### src/rtl/tmr_pkg.sv
// Shared encodings for the dynamic-TMR datapath: mode values, enable patterns
// and the error-rate field used between the vote monitor and the control unit.
package tmr_pkg;

    localparam logic [1:0] MODE_SIMPLEX = 2'd0;
    localparam logic [1:0] MODE_WARMUP  = 2'd1;
    localparam logic [1:0] MODE_TMR     = 2'd2;

    localparam int         ERR_W   = 4;
    localparam logic [3:0] ERR_MAX = 4'd15;

    localparam logic [2:0] EN_TMR     = 3'b111;
    localparam logic [2:0] EN_SIMPLEX = 3'b001;

    typedef enum logic [1:0] {
        ST_SIMPLEX = MODE_SIMPLEX,
        ST_WARMUP  = MODE_WARMUP,
        ST_TMR     = MODE_TMR
    } tmr_state_e;

    function automatic logic is_tmr_request(input logic [2:0] en);
        return en == EN_TMR;
    endfunction

endpackage

### src/rtl/tmr_maj3.sv
// Bitwise 2-of-3 majority voter with per-module disagreement flags.
// Purely combinational so it can sit on any voted path.
module tmr_maj3 #(
    parameter int WIDTH = 8
) (
    input  logic [WIDTH-1:0] d0,
    input  logic [WIDTH-1:0] d1,
    input  logic [WIDTH-1:0] d2,
    output logic [WIDTH-1:0] maj,
    output logic [2:0]       fault_map
);

    assign maj = (d0 & d1) | (d1 & d2) | (d0 & d2);

    // A module is suspect when any of its bits was outvoted.
    assign fault_map = {|(d2 ^ maj), |(d1 ^ maj), |(d0 ^ maj)};

endmodule

### src/rtl/tmr_vote_monitor.sv
// Datapath end of the dynamic-TMR loop: votes or passes through the module
// outputs and reports a windowed, saturating disagreement rate back to control.
module tmr_vote_monitor
    import tmr_pkg::*;
#(
    parameter int WIDTH  = 8,
    parameter int WINDOW = 256,
    parameter int WARMUP = 4
) (
    input  logic             clk,
    input  logic             rst,
    input  logic [2:0]       en,
    input  logic             in_valid,
    input  logic [WIDTH-1:0] d0,
    input  logic [WIDTH-1:0] d1,
    input  logic [WIDTH-1:0] d2,
    output logic             out_valid,
    output logic [WIDTH-1:0] dout,
    output logic             mismatch,
    output logic [2:0]       fault_map,
    output logic [3:0]       err_rate,
    output logic [1:0]       mode
);

    localparam int WIN_W = (WINDOW > 2) ? $clog2(WINDOW) : 1;
    localparam int WU_W  = (WARMUP > 1) ? $clog2(WARMUP) : 1;

    localparam logic [WIN_W-1:0] WIN_LAST = WIN_W'(WINDOW - 1);
    localparam logic [WU_W-1:0]  WU_LOAD  = WU_W'(WARMUP - 1);

    function automatic logic [ERR_W-1:0] sat_inc(input logic [ERR_W-1:0] x);
        return (x == ERR_MAX) ? x : x + 1'b1;
    endfunction

    function automatic logic [ERR_W-1:0] dec_floor(input logic [ERR_W-1:0] x);
        return (x == '0) ? x : x - 1'b1;
    endfunction

    tmr_state_e       state_p1;
    logic [WU_W-1:0]  wu_cnt_p1;
    logic [WIN_W-1:0] win_cnt_p1;
    logic [ERR_W-1:0] ev_cnt_p1;
    logic [ERR_W-1:0] err_rate_p1;
    logic             vld_p1;
    logic [WIDTH-1:0] dout_p1;
    logic             mismatch_p1;
    logic [2:0]       fault_map_p1;

    logic [WIDTH-1:0] maj_p0;
    logic [2:0]       fm_p0;
    logic             in_tmr_p0;
    logic             en_tmr_p0;
    logic             beat_err_p0;
    logic             win_term_p0;
    logic [ERR_W-1:0] ev_next_p0;

    tmr_maj3 #(.WIDTH(WIDTH)) u_maj3 (
        .d0        (d0),
        .d1        (d1),
        .d2        (d2),
        .maj       (maj_p0),
        .fault_map (fm_p0)
    );

    // ---- stage p0: vote, classify the beat, detect window close ----
    assign in_tmr_p0   = (state_p1 == ST_TMR);
    assign en_tmr_p0   = is_tmr_request(en);
    assign beat_err_p0 = in_tmr_p0 && in_valid && (|fm_p0);
    assign win_term_p0 = (win_cnt_p1 == WIN_LAST);
    assign ev_next_p0  = beat_err_p0 ? sat_inc(ev_cnt_p1) : ev_cnt_p1;

    // ---- stage p1: registered outputs, counters and mode sequencing ----
    always_ff @(posedge clk) begin
        if (rst) begin
            state_p1     <= ST_SIMPLEX;
            wu_cnt_p1    <= '0;
            win_cnt_p1   <= '0;
            ev_cnt_p1    <= '0;
            err_rate_p1  <= '0;
            vld_p1       <= 1'b0;
            dout_p1      <= '0;
            mismatch_p1  <= 1'b0;
            fault_map_p1 <= '0;
        end else begin
            vld_p1 <= in_valid;

            if (in_valid) begin
                if (in_tmr_p0) begin
                    dout_p1      <= maj_p0;
                    fault_map_p1 <= fm_p0;
                    mismatch_p1  <= |fm_p0;
                end else begin
                    dout_p1      <= d0;
                    fault_map_p1 <= '0;
                    mismatch_p1  <= 1'b0;
                end
            end

            win_cnt_p1 <= win_term_p0 ? '0 : win_cnt_p1 + 1'b1;

            // Unprotected windows decay the rate so control does not flap.
            if (win_term_p0) begin
                err_rate_p1 <= in_tmr_p0 ? ev_next_p0 : dec_floor(err_rate_p1);
                ev_cnt_p1   <= '0;
            end else if (in_tmr_p0 && !en_tmr_p0) begin
                ev_cnt_p1   <= '0;
            end else begin
                ev_cnt_p1   <= ev_next_p0;
            end

            case (state_p1)
                ST_SIMPLEX: begin
                    if (en_tmr_p0) begin
                        state_p1  <= ST_WARMUP;
                        wu_cnt_p1 <= WU_LOAD;
                    end
                end
                ST_WARMUP: begin
                    if (!en_tmr_p0) begin
                        state_p1 <= ST_SIMPLEX;
                    end else if (wu_cnt_p1 == '0) begin
                        state_p1 <= ST_TMR;
                    end else begin
                        wu_cnt_p1 <= wu_cnt_p1 - 1'b1;
                    end
                end
                ST_TMR: begin
                    if (!en_tmr_p0) begin
                        state_p1 <= ST_SIMPLEX;
                    end
                end
                default: state_p1 <= ST_SIMPLEX;
            endcase
        end
    end

    assign out_valid = vld_p1;
    assign dout      = dout_p1;
    assign mismatch  = mismatch_p1;
    assign fault_map = fault_map_p1;
    assign err_rate  = err_rate_p1;
    assign mode      = state_p1;

endmodule
### config.mk
export PLATFORM = asap7
export DESIGN_NAME = tmr_vote_monitor
export DESIGN_NICKNAME = d
export VERILOG_FILES = /design/src/rtl/tmr_pkg.sv /design/src/rtl/tmr_maj3.sv /design/src/rtl/tmr_vote_monitor.sv
export SDC_FILE = /design/constraint.sdc
export NUM_CORES = 1
export LEC_CHECK = 0
export BUFFER_PORTS_ARGS = -buffer_cell BUFx2_ASAP7_75t_R
export CORE_AREA = 1 1 10.7 8.1
export CORNER = TC
export CTS_CLUSTER_DIAMETER = 8
export DETAILED_ROUTE_END_ITERATION = 6
export DIE_AREA = 0 0 11.7 9.1
export PLACE_DENSITY_LB_ADDON = 0.15
export RECOVER_POWER = 50
export SLEW_MARGIN = 25
export SYNTH_ARGS = -nofsm -noshare
export SYNTH_HDL_FRONTEND = slang
export SYNTH_SLANG_ARGS = --single-unit
### constraint.sdc
# times in ps, capacitances in fF
create_clock -name clk -period 950 [get_ports clk]
set_input_delay 285 -clock clk [delete_from_list [all_inputs] [get_ports clk]]
set_output_delay 285 -clock clk [all_outputs]
set_load 1 [all_outputs]
==> qor.yml <==
instances_no_fill: 380
power_density_nw_per_um2: 2410
port_buffers: 48
dp_cells: 372
cts.sinks: 33
path_class: "primary input to register"
hold_class: "register to register"
max_stage_delay_ps: 51
syn-num-nets: 308
wl_um: 652
drv_slew: 0
detail-route-antenna-nets: 0
track_usage: 0.0761
critPathLaunchType: "primary input"
combPwrFrac: 0.190
path_delay_family: "compound AO/OA/AOI/OAI gates"
power.leakage_nw: 31.9
clock_power_share: 0.317
intPower_mw: 0.0641
dp_hpwl_um: 503
crit_arrival_ps: 553
max_cap_violations: 0
max_clock_freq_mhz: 1970
vdd_drop_max_mv: 0.710
synth-seq-cells: 33
cts_hold_buf: 0
cts_tree: "done"
cts_resized: 0
dieArea_um2: 106
slew_headroom: 0.521
routedWlPerCell_um: 1.72
drc: 0
worstPathMaxFanout: 13
period_share: 0.533
grt_max_degree: 26
num-fill-cells: 402
final_nets: 357
cts_max_level: 2
grt_pass1_vias: 2336
critPathRequiredTime_ps: 997
worst_pin_slew_ps: 153
grt_pass1_wl_mm: 1.03
via_per_inst: 6.98
synthCells: 278
fin_util: 0.534
outcome: "finished, final reports clean"
ys_seq_area_frac: 0.312
slowest_stage: "OR3x1"
period_needed_ps: 506
post-cts-setup-buffers: 0
fin_setup_tns_ps: 0
routabilityCongestion: 0.565
initial_utilization: 0.455
cts-root-buf: "BUFx2"
path_clk_slew_ps: 32
core_um2: 67.9
rows: 26
diodes: 0
rsz0062_at_grt: "false"
drive_above_1_share: 0.311
finalSetupViolations: 0
detail_route.first_pass.iterations: 4
die_y_um: 9.10
netlist_area_um2: 30.9
yosysWarnings: 1
clockBufferDepth: 2
pwr-share-seq: 0.492
cp-end-kind: "register"
p_sw_mw: 0.0232
finalHoldViolations: 0
ioPinCount: 49
syn2layout_area_growth_pct: 17.4
worst_hold_slack_ps: 52.4
cts_buffers: 5
ys_types: 26
overflow: 0
fin_skew_ps: 4.06
via_count: 2654
drtIter0Drc: 80
die_width_um: 11.7
avgSynthCellArea_um2: 0.111
clkLatencyLatePin_ps: 51
p_sw_frac: 0.265
cp_num_buf_inv: 2
crit_chain: "BUFx2, INVx1, OR3x1, AO21x1, NAND2x1, AOI21x1, AO222x2"
==> per-stage QoR <==
| step | total power [mW] | setup WS (ps) | area, um2 |
|---|---|---|---|
| global route | 0.0896 | 433 | 36.2 |
| global placement | 0.0613 | 396 | 35.4 |
| detailed placement | 0.0614 | 392 | 35.4 |
| floorplan | 0.0555 | 446 | 30.9 |
| finish | 0.0873 | 444 | 36.2 |
| CTS | 0.0875 | 442 | 36.2 |
==> cell families after synthesis <==
group | share of synthesized area
simple gates | 0.368
xor+xnor | 0.0156
flops | 0.312
buf+inv | 0.0865
compound gates | 0.218
==> synthesized netlist by cell type <==
cell type / instances / area (um2)
OR3x1: 62 / 5.42
INVx1: 51 / 2.23
DFFHQNx1: 33 / 9.62
AND2x2: 19 / 1.66
AO21x1: 18 / 1.57
AND3x1: 15 / 1.31
AND4x1: 13 / 1.33
OA211x2: 12 / 1.40
AO221x1: 11 / 1.60
NAND2x1: 9 / 0.787
OA21x2: 7 / 0.714
BUFx2: 6 / 0.437
AOI21x1: 4 / 0.467
NOR2x1: 2 / 0.175
OAI21x1: 2 / 0.233
OAI22x1: 2 / 0.292
OR2x2: 2 / 0.175
XOR2x2: 2 / 0.321
AND5x1: 1 / 0.117
AO21x2: 1 / 0.102
AO222x2: 1 / 0.175
AOI211x1: 1 / 0.175
NAND3x1: 1 / 0.160
OR3x2: 1 / 0.102
OR4x1: 1 / 0.102
XNOR2x2: 1 / 0.160
==> registers in the layout, summed over array words and instances (netlist names) <==
name,count
mode,2
fault_map,3
out_valid,1
err_rate,4
dout,8
wu_cnt_p1,2
ev_cnt_p1,4
mismatch,1
win_cnt_p1,8
==> worst reg2reg max path, delay by kind of cell (launching register included) <==
kind	cells	stage delay, ps
simple gates	5	180
compound gates	3	95
flops	1	71
==> worst paths after layout <==
| check | startpoint | end | slack, ps | depth (start not counted) |
|---|---|---|---|---|
| worst min-delay path | win_cnt_p1[7]$_SDFF_PP0_ | win_cnt_p1[7]$_SDFF_PP0_ | 52 | 1 |
| worst min register to register | win_cnt_p1[7]$_SDFF_PP0_ | win_cnt_p1[7]$_SDFF_PP0_ | 52 | 1 |
| worst max register to register | win_cnt_p1[0]$_SDFF_PP0_ | err_rate[0]$_SDFFE_PP0P_ | 590 | 8 |
| worst max-delay path | in_valid | err_rate[1]$_SDFFE_PP0P_ | 444 | 7 |
==> routing by layer <==
metal  track usage  wire length [um]
M7               0                 0
M6               0                 0
M5          0.0223                24
M4          0.0305                68
M3           0.119               252
M2           0.202               307
==> cell usage in the layout (no fill, tap or decap), types with 4 or more instances in the layout <==
master,Yosys,layout
OR3x1,62,62
BUFx2,6,53
INVx1,51,51
DFFHQNx1,33,33
AND2x2,19,19
AO21x1,18,18
AND3x1,15,15
AND4x1,13,13
OA211x2,12,12
AO221x1,11,11
NAND2x1,9,9
OA21x2,7,7
AOI21x1,4,4
==> power groups by stage <==
stage	logic [mW]	clock network [mW]	registers [mW]
6_report	0.0166	0.0277	0.0430
5_1_grt	0.0175	0.0290	0.0431
4_1_cts	0.0166	0.0278	0.0430
3_5_place_dp	0.0166	0	0.0448
3_3_place_gp	0.0166	0	0.0448
2_1_floorplan	0.0108	0	0.0447
==> area by class of cell <==
class	instances	area [um2]	share of cell area
multi-input cells	188	18.6	0.512
well taps	52	1.52	0.0419
clock buffers	8	0.802	0.0221
inverters	51	2.23	0.0616
repair buffers	48	3.50	0.0966
flip-flops and latches	33	9.62	0.266
No activity file was read; power rests on OpenSTA's default activity.
